[config.mk]
export PLATFORM = ihp-sg13g2
export DESIGN_NAME = shared_res_arbiter
export DESIGN_NICKNAME = d
export VERILOG_FILES = /design/src/rtl/shared_res_arbiter_pkg.sv /design/src/rtl/shared_res_arbiter_rr_pick.sv /design/src/rtl/shared_res_arbiter.sv
export SDC_FILE = /design/constraint.sdc
export NUM_CORES = 1
export LEC_CHECK = 0
export ABC_AREA = 1
export BUFFER_PORTS_ARGS = -buffer_cell sg13g2_buf_4
export CAP_MARGIN = 20
export CELL_PAD_IN_SITES_DETAIL_PLACEMENT = 1
export CELL_PAD_IN_SITES_GLOBAL_PLACEMENT = 1
export CORE_MARGIN = 22
export CORE_UTILIZATION = 45
export CTS_CLUSTER_DIAMETER = 60
export CTS_CLUSTER_SIZE = 4
export DETAILED_ROUTE_END_ITERATION = 10
export PLACE_DENSITY_LB_ADDON = 0.1
export SLEW_MARGIN = 20
export SYNTH_ARGS = -nofsm -noshare
export SYNTH_HDL_FRONTEND = slang
export SYNTH_SLANG_ARGS = --single-unit
[constraint.sdc]
create_clock -name main_clk_i -period 1.3 [get_ports main_clk_i]
set_clock_uncertainty 0.1 [all_clocks]
set_input_delay 0.195 -clock main_clk_i [delete_from_list [all_inputs] [get_ports main_clk_i]]
set_output_delay 0.195 -clock main_clk_i [all_outputs]
set_load 0.05 [all_outputs]
[src/rtl/shared_res_arbiter_pkg.sv]
// Shared types and helpers for the shared-resource arbiter and its round-robin picker.
package shared_res_arbiter_pkg;

    typedef enum logic [1:0] {
        IDLE    = 2'd0,
        GRANT   = 2'd1,
        RELEASE = 2'd2
    } state_e;

    localparam int CNT_W   = 8;
    localparam int MAX_REQ = 16;

    function automatic int onehot_to_idx(input logic [MAX_REQ-1:0] oh);
        int idx;
        idx = 0;
        for (int i = 0; i < MAX_REQ; i++) begin
            if (oh[i]) idx = i;
        end
        return idx;
    endfunction

endpackage

[src/rtl/shared_res_arbiter_rr_pick.sv]
// Combinational rotate-priority encoder: first set request at or after ptr, wrapping.
module rr_pick
    import shared_res_arbiter_pkg::*;
#(
    parameter int N  = 4,
    parameter int IW = $clog2(N)
) (
    input  logic [N-1:0]  req_i,
    input  logic [IW-1:0] ptr_i,
    output logic          found_o,
    output logic [IW-1:0] idx_o
);

    int          pos;
    logic [IW-1:0] sel;
    logic        found;

    always_comb begin
        found = 1'b0;
        idx_o = '0;
        pos   = 0;
        sel   = '0;
        for (int i = 0; i < N; i++) begin
            pos = (int'(ptr_i) + i) % N;
            sel = pos[IW-1:0];
            if (!found && req_i[sel]) begin
                found = 1'b1;
                idx_o = sel;
            end
        end
        found_o = found;
    end

endmodule

[src/rtl/shared_res_arbiter.sv]
// Round-robin arbiter sharing one resource: grant, hold until done/abort/timeout, one release cycle.
module shared_res_arbiter
    import shared_res_arbiter_pkg::*;
#(
    parameter  int NUM_REQ = 4,
    parameter  int TIMEOUT = 15,
    localparam int IDX_W   = $clog2(NUM_REQ)
) (
    input  logic               main_clk_i,
    input  logic               main_rst_an_i,
    input  logic               en_i,
    input  logic [NUM_REQ-1:0] req_i,
    input  logic               done_i,
    output logic [NUM_REQ-1:0] gnt_o,
    output logic [IDX_W-1:0]   gnt_idx_o,
    output logic               gnt_valid_o,
    output logic               busy_o,
    output logic               timeout_o,
    output logic               abort_o
);

    state_e             state_q, state_d;
    logic [IDX_W-1:0]   ptr_q, ptr_d;
    logic [CNT_W-1:0]   cnt_q, cnt_d;
    logic [NUM_REQ-1:0] gnt_q, gnt_d;
    logic [IDX_W-1:0]   gnt_idx_q, gnt_idx_d;
    logic               gnt_valid_q, gnt_valid_d;
    logic               busy_q, busy_d;
    logic               timeout_q, timeout_d;
    logic               abort_q, abort_d;

    logic               pick_found;
    logic [IDX_W-1:0]   pick_idx;
    logic [IDX_W-1:0]   cur_idx;
    logic [IDX_W-1:0]   ptr_after;

    rr_pick #(.N(NUM_REQ), .IW(IDX_W)) u_pick (
        .req_i   (req_i),
        .ptr_i   (ptr_q),
        .found_o (pick_found),
        .idx_o   (pick_idx)
    );

    // The held grant vector is the single source of truth for which requester owns the resource.
    assign cur_idx   = IDX_W'(onehot_to_idx(MAX_REQ'(gnt_q)));
    assign ptr_after = (cur_idx == IDX_W'(NUM_REQ - 1)) ? '0 : cur_idx + 1'b1;

    always_comb begin
        state_d     = state_q;
        ptr_d       = ptr_q;
        cnt_d       = cnt_q;
        gnt_d       = '0;
        gnt_idx_d   = '0;
        gnt_valid_d = 1'b0;
        busy_d      = 1'b0;
        timeout_d   = 1'b0;
        abort_d     = 1'b0;
        case (state_q)
            IDLE: begin
                if (en_i && pick_found) begin
                    state_d     = GRANT;
                    gnt_d       = NUM_REQ'(1) << pick_idx;
                    gnt_idx_d   = pick_idx;
                    gnt_valid_d = 1'b1;
                    busy_d      = 1'b1;
                    cnt_d       = '0;
                end
            end
            GRANT: begin
                if (done_i || !req_i[cur_idx] || (cnt_q == CNT_W'(TIMEOUT - 1))) begin
                    // Exit priority: completion, then withdrawal, then watchdog.
                    state_d   = RELEASE;
                    busy_d    = 1'b1;
                    ptr_d     = ptr_after;
                    abort_d   = !done_i && !req_i[cur_idx];
                    timeout_d = !done_i && req_i[cur_idx];
                end else begin
                    gnt_d       = gnt_q;
                    gnt_idx_d   = gnt_idx_q;
                    gnt_valid_d = 1'b1;
                    busy_d      = 1'b1;
                    cnt_d       = (cnt_q == {CNT_W{1'b1}}) ? cnt_q : cnt_q + 1'b1;
                end
            end
            RELEASE: begin
                state_d = IDLE;
            end
            default: begin
                state_d = IDLE;
            end
        endcase
    end

    always_ff @(posedge main_clk_i or negedge main_rst_an_i) begin
        if (!main_rst_an_i) begin
            state_q     <= IDLE;
            ptr_q       <= '0;
            cnt_q       <= '0;
            gnt_q       <= '0;
            gnt_idx_q   <= '0;
            gnt_valid_q <= 1'b0;
            busy_q      <= 1'b0;
            timeout_q   <= 1'b0;
            abort_q     <= 1'b0;
        end else begin
            state_q     <= state_d;
            ptr_q       <= ptr_d;
            cnt_q       <= cnt_d;
            gnt_q       <= gnt_d;
            gnt_idx_q   <= gnt_idx_d;
            gnt_valid_q <= gnt_valid_d;
            busy_q      <= busy_d;
            timeout_q   <= timeout_d;
            abort_q     <= abort_d;
        end
    end

    assign gnt_o       = gnt_q;
    assign gnt_idx_o   = gnt_idx_q;
    assign gnt_valid_o = gnt_valid_q;
    assign busy_o      = busy_q;
    assign timeout_o   = timeout_q;
    assign abort_o     = abort_q;

endmodule
* Yosys cells after proc, flatten, opt, wreduce, memory -nomap -nowiden
Cells that the tools add are included.
Operators by class: $add $sub $neg 5, multiplexer cells 43, shift-type cells 1, equal/unequal tests 8, magnitude comparators 5, reduce and logical (&&, ||, !) cells 18
Operators by type and width (count):
- 8-bit two-way mux | 3
- 2-bit two-way mux | 11
- 1-bit two-way mux | 16
- 8-bit case mux with 2 select lines | 1
- 2-bit by 3-bit less-than comparator with 1-bit output (second input constant) | 5
- 1-bit binary-select mux with 2-bit select | 5
- 8-bit by 1-bit adder with 8-bit output (second input constant) | 1
- 8-bit by 4-bit == test with 1-bit output (second input constant) | 1
- 8-bit == test (second input constant) | 1
- 4-bit two-way mux | 2
- 2-bit inequality test (second input constant) | 4
- 2-bit case mux with 2 select lines | 2
- 4-bit case mux with 2 select lines | 1
- 1-bit logical AND | 6
- 1-bit zero test | 5
- 2-bit by 1-bit adder with 2-bit output (second input constant) | 2
- 2-bit adder (second input constant) | 2
- 1-bit case mux with 2 select lines | 2
- 2-bit AND reduction | 2
- 4-bit AND reduction | 1
- 1-bit by 2-bit << shifter with 4-bit output (first input constant) | 1
- 2-bit by 1-bit == test with 1-bit output (second input constant) | 1
- 2-bit == test (second input constant) | 1
- 2-bit zero test | 1
- other kinds (2) | 3
Storage, ports and cells: output and inout bits 10, logic and storage cells 89, flip-flop bits (word level) 22

* Depth between registers and ports, before layout
Gate-level depths: netlist (run 1).
depth in word-level cells 15, mapped depth 12, depth with buffers taken out 11

* By module
Synthesis (run 1) repeated with hierarchy kept, for this count alone.
Second synthesis, totals: cell total of the unflattened synthesis 186, area, all modules 2585.5 um^2
By module, submodules not included:
- shared_res_arbiter | cells an instance 135, area an instance 2090.2 um^2, seq. area each 1077.8 um^2, times used 1
- rr_pick | cells an instance 51, area an instance 495.3 um^2, seq. area each 0.0 um^2, times used 1

* Worst setup path after synthesis (run 1)
No wires, ideal clock.
path type register to register, from register gnt_q[2], in the netlist gnt_o[2], to register cnt_q[0], period minus slack after synthesis 1307 ps, slack -7 ps, path buffers 1, data arrival time 1089 ps, library setup time 118 ps, cell stages (with the launch flop) 12, required time 1082 ps, cells stage by stage dfrbpq_1 inv_4 nand2_2 nand2_2 nand2_1 nand2_1 nand2_2 nand3_1 nand2_2 buf_8 nand3_1 nand2_1
On the way: longest elaborated chain between the ends 9
Ends and longest elaborated chain:
- from (decl) | line shared_res_arbiter.sv:25 | logic [NUM_REQ-1:0] gnt_q, gnt_d;
- from (signal assigned) | line shared_res_arbiter.sv:109 | gnt_q <= gnt_d;
- 2-bit two-way mux (2 in a row) | line shared_res_arbiter_pkg.sv:17 | if (oh[i]) idx = i;
- 1-bit binary-select mux with 2-bit select | line shared_res_arbiter.sv:70 | if (done_i || !req_i[cur_idx] || (cnt_q == CNT_W'(TIMEOUT - 1))) begin
- 1-bit two-way mux (not written as such) | line shared_res_arbiter.sv:70
- 1-bit zero test | line shared_res_arbiter.sv:70
- 1-bit logical OR (2 in a row) | line shared_res_arbiter.sv:70
- 2-bit inequality test (no source line)
- 4-bit AND reduction (no source line)
- to (signal assigned) | line shared_res_arbiter.sv:108 | cnt_q <= cnt_d;
- to (decl) | line shared_res_arbiter.sv:24 | logic [CNT_W-1:0] cnt_q, cnt_d;
No other way between the ends. The select of a mux whose other input is x is not followed. A chain may end at the register's enable or synchronous reset.

* Final worst setup path (run 1)
from register cnt_q[1], to register timeout_q, in the netlist timeout_o
On the way: longest elaborated chain between the ends 4
Ends and longest elaborated chain:
- 8-bit by 4-bit == test with 1-bit output | line shared_res_arbiter.sv:70
- 1-bit logical OR | line shared_res_arbiter.sv:70
- 1-bit two-way mux | line shared_res_arbiter.sv:70
- 1-bit two-way mux | line shared_res_arbiter.sv:58 | case (state_q)
- via timeout_d | line shared_res_arbiter.sv:29 | logic timeout_q, timeout_d;
- to (signal assigned) | line shared_res_arbiter.sv:113 | timeout_q <= timeout_d;
- to (decl) | line shared_res_arbiter.sv:29
The timed path passes the listed nets, and every way through them passes these cells.

==> results_dict.tcl, run 1 <==
set metrics [dict create \
    power-per-cell-area_nw_per_um2 1070 \
    worst_ep_required_time_ns 1.27 \
    num_vias 1377 \
    cts-buffers-inserted 5 \
    final_common_cell "nand2_1" \
    die_area_um2 14200 \
    synth_top_cell_area_share 0.422 \
    core_area_um2 5380 \
    ant_nets 0 \
    r2r-start "cnt_q[1]" \
    antennaDiodeCount 0 \
    synthCells 190 \
    endpoint_kind "flip-flop" \
    reg2reg_slack_ns 0.07 \
    grt_pass1_wl_um 8270 \
    worst_hold_slack_ns 0.0404 \
    grtUsageTotal 0.0525 \
    hold_viol 0 \
    rows 19 \
    area_growth_pct 22.3 \
    overflow 0 \
    min-delay-start "done_i" \
    worstPathArrival_ns 1.21 \
    firstDrtPassIters 4 \
    clk_pin_slew_ns 0.04 \
    die_w_um 119 \
    drive_above_1_share 0.331 \
    avgViaCountPerCell 5.76 \
    gp_congestion 0.496 \
    path_delay_family "simple AND/OR/NAND/NOR gates" \
    holdPathEnd "abort_o" \
    fin_nets 247 \
    ys_types 24 \
    cts_max_level 2 \
    cts.sinks 22 \
    syn_nets 198 \
    wl_per_cell_um 22.2 \
    wirelength_metal2_um 3010 \
    die_y_um 119 \
    drv_slew 0 \
    critPathKind "flip-flop to flip-flop" \
    layout_common_cells "41 x nand2_1, 30 x nand2_2, 24 x buf_4, 21 x inv_1, 21 x buf_1" \
    p_leak_nw 134 \
    clk_path_buf_depth 2 \
    rr_worst_depth 10 \
    relSlewSlack 0.895 \
    antenna_found_initial 0 \
    worstMarginPinSlew_ns 0.263 \
    peakVddDrop_mv 8.81 \
    cp_max_fo 5 \
    drv_cap 0 \
    min_path_type "input port to flip-flop" \
    path_cells "buf_1, inv_1, nor3_1, nand2_1, nand3_1, buf_1, nand2_2, buf_2, inv_1, and3_1" \
    root_buffer "buf_4" \
    period_minus_slack_ns 1.23 \
    timing.final.crit_share 0.948 \
    wl_metal3_um 2240 \
    r2r-end "timeout_o" \
    wl_metal4_um 58 \
    synth-seq-cells 22 \
    syn-cell-area_um2 2560 \
    drcViolationCount 0 \
    path_buf_inv 5 \
    p_total_mw 3.35 \
    drv_fanout 0 \
    insertion_delay_ns 0.19 \
    hpwl_um 4100 \
    grt_max_degree 9 \
    timing.critical_path.from_type "flip-flop" \
    cp_slowest_stage_delay_ns 0.21 \
    max_freq_mhz 812 \
    cts_tree "built" \
    tapCellCount 0 \
    wl_um 5310 \
    rsz0062_at_grt "yes" \
    yosysWarnings 1 \
    outcome "finished clean" \
    ioPinCount 18 \
    portBuffers 17 \
    grt_pass1_vias 1356 \
    synth_area_leaders "dfrbpq_1 42%, nand2_1 15%, nand2_2 8.1%" \
    crit_slowest_cell "dfrbpq_2" \
    min_path_cells 2 \
    drt_iter0_drc 49 \
    synth_area_per_cell_um2 13.5 \
    setup_violations 0 \
    initial_core_util 0.475 \
    ys_seq_area_frac 0.422 \
    synth_top_cell_by_area "dfrbpq_1" \
]
-- synthesized netlist by cell type (all sizes together) --
cell,instances
a21oi,5
and3,1
buf,4
dfrbpq,22
inv,22
nand2,71
nand3,17
nand3b,2
nand4,1
nor2,21
nor2b,2
nor3,10
nor4,1
o21ai,9
xnor2,1
xor2,1
-- metrics by stage --
step	instances	area, µm²	setup WS [ns]	setup TNS [ns]	utilization
2_1_floorplan	190	2560	0.0368	0	-
3_3_place_gp	218	2830	0.0249	0	0.527
3_5_place_dp	218	2830	-0.0151	-0.0205	0.527
4_1_cts	226	2940	0.0183	0	0.546
5_1_grt	239	3130	-0.0457	-0.420	0.581
6_report	239	3130	0.0682	0	0.581
-- layer usage --
layer | part of all wire | global-route usage
Metal4 | 0.011 | 0
Metal5 | 0 | 0
Metal2 | 0.57 | 0.136
Metal3 | 0.42 | 0.0812
-- how the worst max path moves through the flow --
stage / from / endpoint / slack, ns / depth (start not counted)
after CTS: cnt_q[1] / cnt_q[4] / 0.02 / 10
after global placement: req_i[3] / gnt_o[0] / 0.02 / 11
after global routing: gnt_o[2] / cnt_q[4] / -0.05 / 10
after detailed placement: ptr_q[0] / gnt_o[1] / -0.02 / 10
final: cnt_q[1] / timeout_o / 0.07 / 10
after floorplan: gnt_o[3] / cnt_q[0] / 0.04 / 10
-- layout make-up --
class | count | area [µm²]
clock buffer | 5 | 72.6
clock inverter | 2 | 10.9
fill | 394 | 2250
inverter | 22 | 151
multi-input combinational | 142 | 1290
sequential | 22 | 1090
timing repair buffer | 46 | 512
-- registers in the layout, summed over array words and instances (netlist names) --
register and count:
busy_o 1, cnt_q 8, abort_o 1, gnt_idx_o 2
gnt_valid_o 1, state_q 2, timeout_o 1, ptr_q 2
gnt_o 4
-- logic make-up (layout without fill, tap and decap cells) --
logic type	count (synthesis)	after routing	synth area share
AND/OR/NAND/NOR	126	126	0.423
buffers and inverters	26	75	0.0944
flip-flops	22	22	0.422
AO/OA/AOI/OAI	14	14	0.0497
XOR/XNOR	2	2	0.0114
-- where the power goes --
group          total, mW  switching [mW]  internal [mW]
Clock              0.302           0.155          0.146
Sequential          1.32           0.110           1.21
Combinational       1.73            1.08          0.649
-- timing repair --
action,in CTS,in global routing
resized for setup,4,26
hold buffers,0,0
endpoints found under the hold margin,0,0
pin swaps,1,15
setup buffers,1,13
setup endpoints to repair,13,17
gates cloned,0,0
Power figures use the tool's default switching activity.
==> run 2: changes to the inputs <==
--- a/config.mk
+++ b/config.mk
@@ -10,7 +10,7 @@
 export CAP_MARGIN = 20
 export CELL_PAD_IN_SITES_DETAIL_PLACEMENT = 1
 export CELL_PAD_IN_SITES_GLOBAL_PLACEMENT = 1
-export CORE_MARGIN = 22
+export CORE_MARGIN = 25
 export CORE_UTILIZATION = 45
 export CTS_CLUSTER_DIAMETER = 60
 export CTS_CLUSTER_SIZE = 4
==> results_dict.tcl, run 2 (synthesized netlist as in run 1, its figures left out) <==
set metrics [dict create \
    die_area_um2 15700 \
    place_inst 218 \
    num_vias 1328 \
    firstDrtPassIters 4 \
    timing.critical_path.from_type "flip-flop" \
    root_buffer "buf_4" \
    clk_path_buf_depth 2 \
    insertion_delay_ns 0.19 \
    relSlewSlack 0.925 \
    p_total_mw 3.41 \
    overflow 0 \
    wl_per_cell_um 23.4 \
    regMostFlops "cnt_q" \
    timing.final.crit_share 0.987 \
    die_w_um 125 \
    endpoint_kind "flip-flop" \
    portBuffers 17 \
    largest_reg_flops 8 \
    antennaDiodeCount 0 \
    clk_pin_slew_ns 0.05 \
    worst_ep_required_time_ns 1.27 \
    grt_pass1_wl_um 8420 \
    antenna_found_initial 0 \
    max_freq_mhz 780 \
    wl_metal3_um 2400 \
    ant_nets 0 \
    core_area_um2 5380 \
    grt_pass1_vias 1350 \
    drcViolationCount 0 \
    cts_tree "built" \
    tapCellCount 0 \
    drv_cap 0 \
    ioPinCount 18 \
    hpwl_um 4240 \
    outcome "finished clean" \
    power-per-cell-area_nw_per_um2 1080 \
    cts_max_level 2 \
    drive_above_1_share 0.351 \
    worstMarginPinSlew_ns 0.187 \
    avgViaCountPerCell 5.49 \
    cp_max_fo 6 \
    p_leak_nw 130 \
    drv_slew 0 \
    final_cell_count_no_fill 242 \
    layout_common_cells "38 x nand2_1, 33 x nand2_2, 26 x buf_1, 23 x buf_4, 20 x inv_1" \
    wl_um 5670 \
    period_minus_slack_ns 1.28 \
    die_y_um 125 \
    cts.sinks 22 \
    drt_iter0_drc 62 \
    hold_viol 0 \
    drv_fanout 0 \
    final_common_cell "nand2_1" \
    setup_violations 0 \
    gp_congestion 0.512 \
    cts-buffers-inserted 5 \
    min_path_type "input port to flip-flop" \
    grt_max_degree 9 \
    area_growth_pct 23.9 \
    critPathKind "flip-flop to flip-flop" \
    grtUsageTotal 0.0470 \
    wl_metal4_um 18 \
    wirelength_metal2_um 3260 \
    peakVddDrop_mv 6.11 \
    rows 19 \
    rsz0062_at_grt "yes" \
    worstPathArrival_ns 1.26 \
    initial_core_util 0.475 \
    fin_nets 250 \
]
[run 2: repair_timing]
item / CTS / global route
gates resized for setup: 3 / 31
setup endpoints to repair: 14 / 15
hold buffers: 0 / 0
pin swaps: 0 / 22
setup buffers: 2 / 15
[run 2: worst max-delay path, cell delays in order, from the launching register on]
cell	delay, ns
dfrbpq_2	0.25
buf_8	0.10
nand2_2	0.05
nand2_2	0.06
inv_1	0.04
nand2_1	0.09
nor2_1	0.10
nand2_1	0.09
nor2b_1	0.09
nor2_2	0.08
nand3_1	0.08
nand2_1	0.04
[run 2: worst paths after layout]
kind | from | to | slack (ns) | depth (start not counted)
worst max-delay path | ptr_q[0] | gnt_o[3] | 0.02 | 11
worst min-delay path | done_i | abort_o | 0.04 | 2
worst max register to register | ptr_q[0] | gnt_o[3] | 0.02 | 11
worst min register to register | gnt_idx_o[1] | gnt_idx_o[1] | 0.20 | 2
max in group asynchronous | main_rst_an_i | gnt_idx_o[1] | 0.73 | 2
min in group asynchronous | main_rst_an_i | ptr_q[0] | 0.12 | 1
[run 2: power breakdown]
part	internal, mW	switching [mW]
clock network	0.147	0.156
registers	1.21	0.133
logic	0.660	1.10
[run 2: area by class of cell]
cell class / instances / area, µm²
timing repair buffer: 49 / 524
clock inverter: 2 / 10.9
fill: 395 / 2210
sequential: 22 / 1090
multi-input combinational: 142 / 1320
clock buffer: 5 / 72.6
inverter: 22 / 152
[run 2: through the flow]
step / TNS, ns / instance area [µm²] / setup slack, ns / utilization / hold WS [ns]
3_3_place_gp: -0.196 / 2830 / -0.0516 / 0.526 / 0.183
4_1_cts: 0 / 2930 / 0.0149 / 0.545 / 0.0381
6_report: 0 / 3170 / 0.0174 / 0.589 / 0.0448
5_1_grt: -0.505 / 3170 / -0.0946 / 0.589 / 0.0337
2_1_floorplan: 0 / 2560 / 0.0368 / - / 0.154
3_5_place_dp: -0.415 / 2830 / -0.0925 / 0.526 / 0.195
[run 2: metal layers]
layer | vias to the layer above | share of wire | global-route usage
Metal1 | 722 | - | -
Metal4 | 0 | 0.0032 | 0
Metal5 | - | 0 | 0
Metal2 | 602 | 0.57 | 0.117
Metal3 | 4 | 0.42 | 0.0760
==> run 3: changes to the inputs <==
==> constraint.sdc (replaced) <==
create_clock -name main_clk_i -period 1.3 [get_ports main_clk_i]
set_clock_uncertainty 0.1 [all_clocks]
set_input_delay 0.065 -clock main_clk_i [delete_from_list [all_inputs] [get_ports main_clk_i]]
set_output_delay 0.065 -clock main_clk_i [all_outputs]
set_load 0.05 [all_outputs]
==> results_dict.tcl, run 3 (synthesized netlist as in run 1, its figures left out) <==
set metrics [dict create \
    outcome "finished clean" \
    p_total_mw 3.38 \
    holdPathEnd "state_q[0]" \
    grtUsageTotal 0.0487 \
    path_delay_family "buffers and inverters" \
    firstDrtPassIters 4 \
    root_buffer "buf_4" \
    portBuffers 17 \
    setup_tns_ns 0 \
    antenna_found_initial 0 \
    clk_pin_slew_ns 0.05 \
    min_path_type "input port to flip-flop" \
    rr_worst_depth 9 \
    core_area_um2 5380 \
    initial_core_util 0.475 \
    grt_max_degree 9 \
    max_freq_mhz 801 \
    peakVddDrop_mv 8.56 \
    timing.critical_path.from_type "flip-flop" \
    crit_slowest_cell "dfrbpq_2" \
    tapCellCount 0 \
    largest_reg_flops 8 \
    antennaDiodeCount 0 \
    hold_viol 0 \
    worstMarginPinSlew_ns 0.192 \
    layout_common_cells "43 x nand2_1, 28 x nand2_2, 23 x buf_4, 22 x buf_1, 21 x inv_1" \
    reg2reg_slack_ns 0.05 \
    cts_max_level 2 \
    ioPinCount 18 \
    clk_path_buf_depth 2 \
    final_util 0.588 \
    timing.final.crit_share 0.960 \
    drcViolationCount 0 \
    fin_ws_ns 0.0522 \
    die_area_um2 15700 \
    wl_um 5540 \
    path_cells "inv_4, o21ai_1, nand2_2, nand2_2, nand3_1, buf_2, buf_1, buf_1, o21ai_1" \
    ant_nets 0 \
    area_growth_pct 23.6 \
    avgViaCountPerCell 5.58 \
    drt_iter0_drc 47 \
    critPathKind "flip-flop to flip-flop" \
    cts.sinks 22 \
    r2r-end "gnt_valid_o" \
    cp_slowest_stage_delay_ns 0.22 \
    worstPathArrival_ns 1.19 \
    min_path_cells 6 \
    relSlewSlack 0.924 \
    gp_congestion 0.512 \
    wl_per_cell_um 23.1 \
    overflow 0 \
    final_common_cell "nand2_1" \
    min-delay-start "en_i" \
    die_w_um 125 \
    cp_max_fo 4 \
    cts_tree "built" \
    rows 19 \
    drv_cap 0 \
    endpoint_kind "flip-flop" \
    hpwl_um 4310 \
    p_leak_nw 131 \
    regMostFlops "cnt_q" \
    drv_fanout 0 \
    drive_above_1_share 0.338 \
    power-per-cell-area_nw_per_um2 1070 \
    place_ws_ns -0.114 \
    num_vias 1339 \
    die_y_um 125 \
    path_buf_inv 4 \
    insertion_delay_ns 0.19 \
    setup_violations 0 \
    grt_pass1_vias 1398 \
    worst_ep_required_time_ns 1.24 \
    grt_pass1_wl_um 8700 \
    period_minus_slack_ns 1.25 \
    r2r-start "gnt_o[2]" \
    drv_slew 0 \
    fin_nets 247 \
    cts-buffers-inserted 5 \
]
-- run 3: how the worst max path moves through the flow --
stage	from	end	slack (ns)	depth (start not counted)
4_1_cts	cnt_q[2]	cnt_q[4]	0.001	10
2_1_floorplan	gnt_o[3]	cnt_q[0]	0.04	10
3_3_place_gp	ptr_q[0]	gnt_o[2]	-0.07	10
6_report	gnt_o[2]	gnt_valid_o	0.05	9
3_5_place_dp	ptr_q[0]	gnt_o[3]	-0.11	10
5_1_grt	gnt_o[2]	gnt_valid_o	-0.04	11
-- run 3: area by class of cell --
class	instances	area (µm²)
Fill cell	392	2220
Multi-Input combinational cell	142	1310
Sequential cell	22	1090
Timing Repair Buffer	46	521
Inverter	22	151
Clock buffer	6	79.8
Clock inverter	2	10.9
-- run 3: layer usage --
layer   wire [µm]  global-route usage  up-vias
Metal4         70                   0        0
Metal1          -                   -      717
Metal2       3090               0.123      607
Metal5          0                   0        -
Metal3       2370              0.0769       15
-- run 3: worst reg2reg max path, stage by stage (launching register included) --
cell,delay (ns)
dfrbpq_2,0.22
inv_4,0.04
o21ai_1,0.12
nand2_2,0.07
nand2_2,0.05
nand3_1,0.11
buf_2,0.11
buf_1,0.08
buf_1,0.08
o21ai_1,0.12
-- run 3: report_power, final --
part           switching, mW  total [mW]  internal (mW)
logic                   1.09        1.73          0.640
registers              0.110        1.32           1.21
clock network          0.165       0.321          0.155
-- run 3: through the flow --
stage	instances	hold WS, ns	cell area [µm²]
after floorplan	190	0.0237	2560
after global placement	218	0.105	2830
after detailed placement	218	0.106	2830
after CTS	231	0.120	3000
after global routing	240	0.173	3160
final	240	0.153	3160
-- run 3: repair_timing --
item,CTS,global route
gates cloned,0,0
pin swaps,1,5
resized for setup,3,27
setup endpoints to repair,14,15
hold buffers,2,0
setup buffers,3,9
hold endpoints to repair,6,0
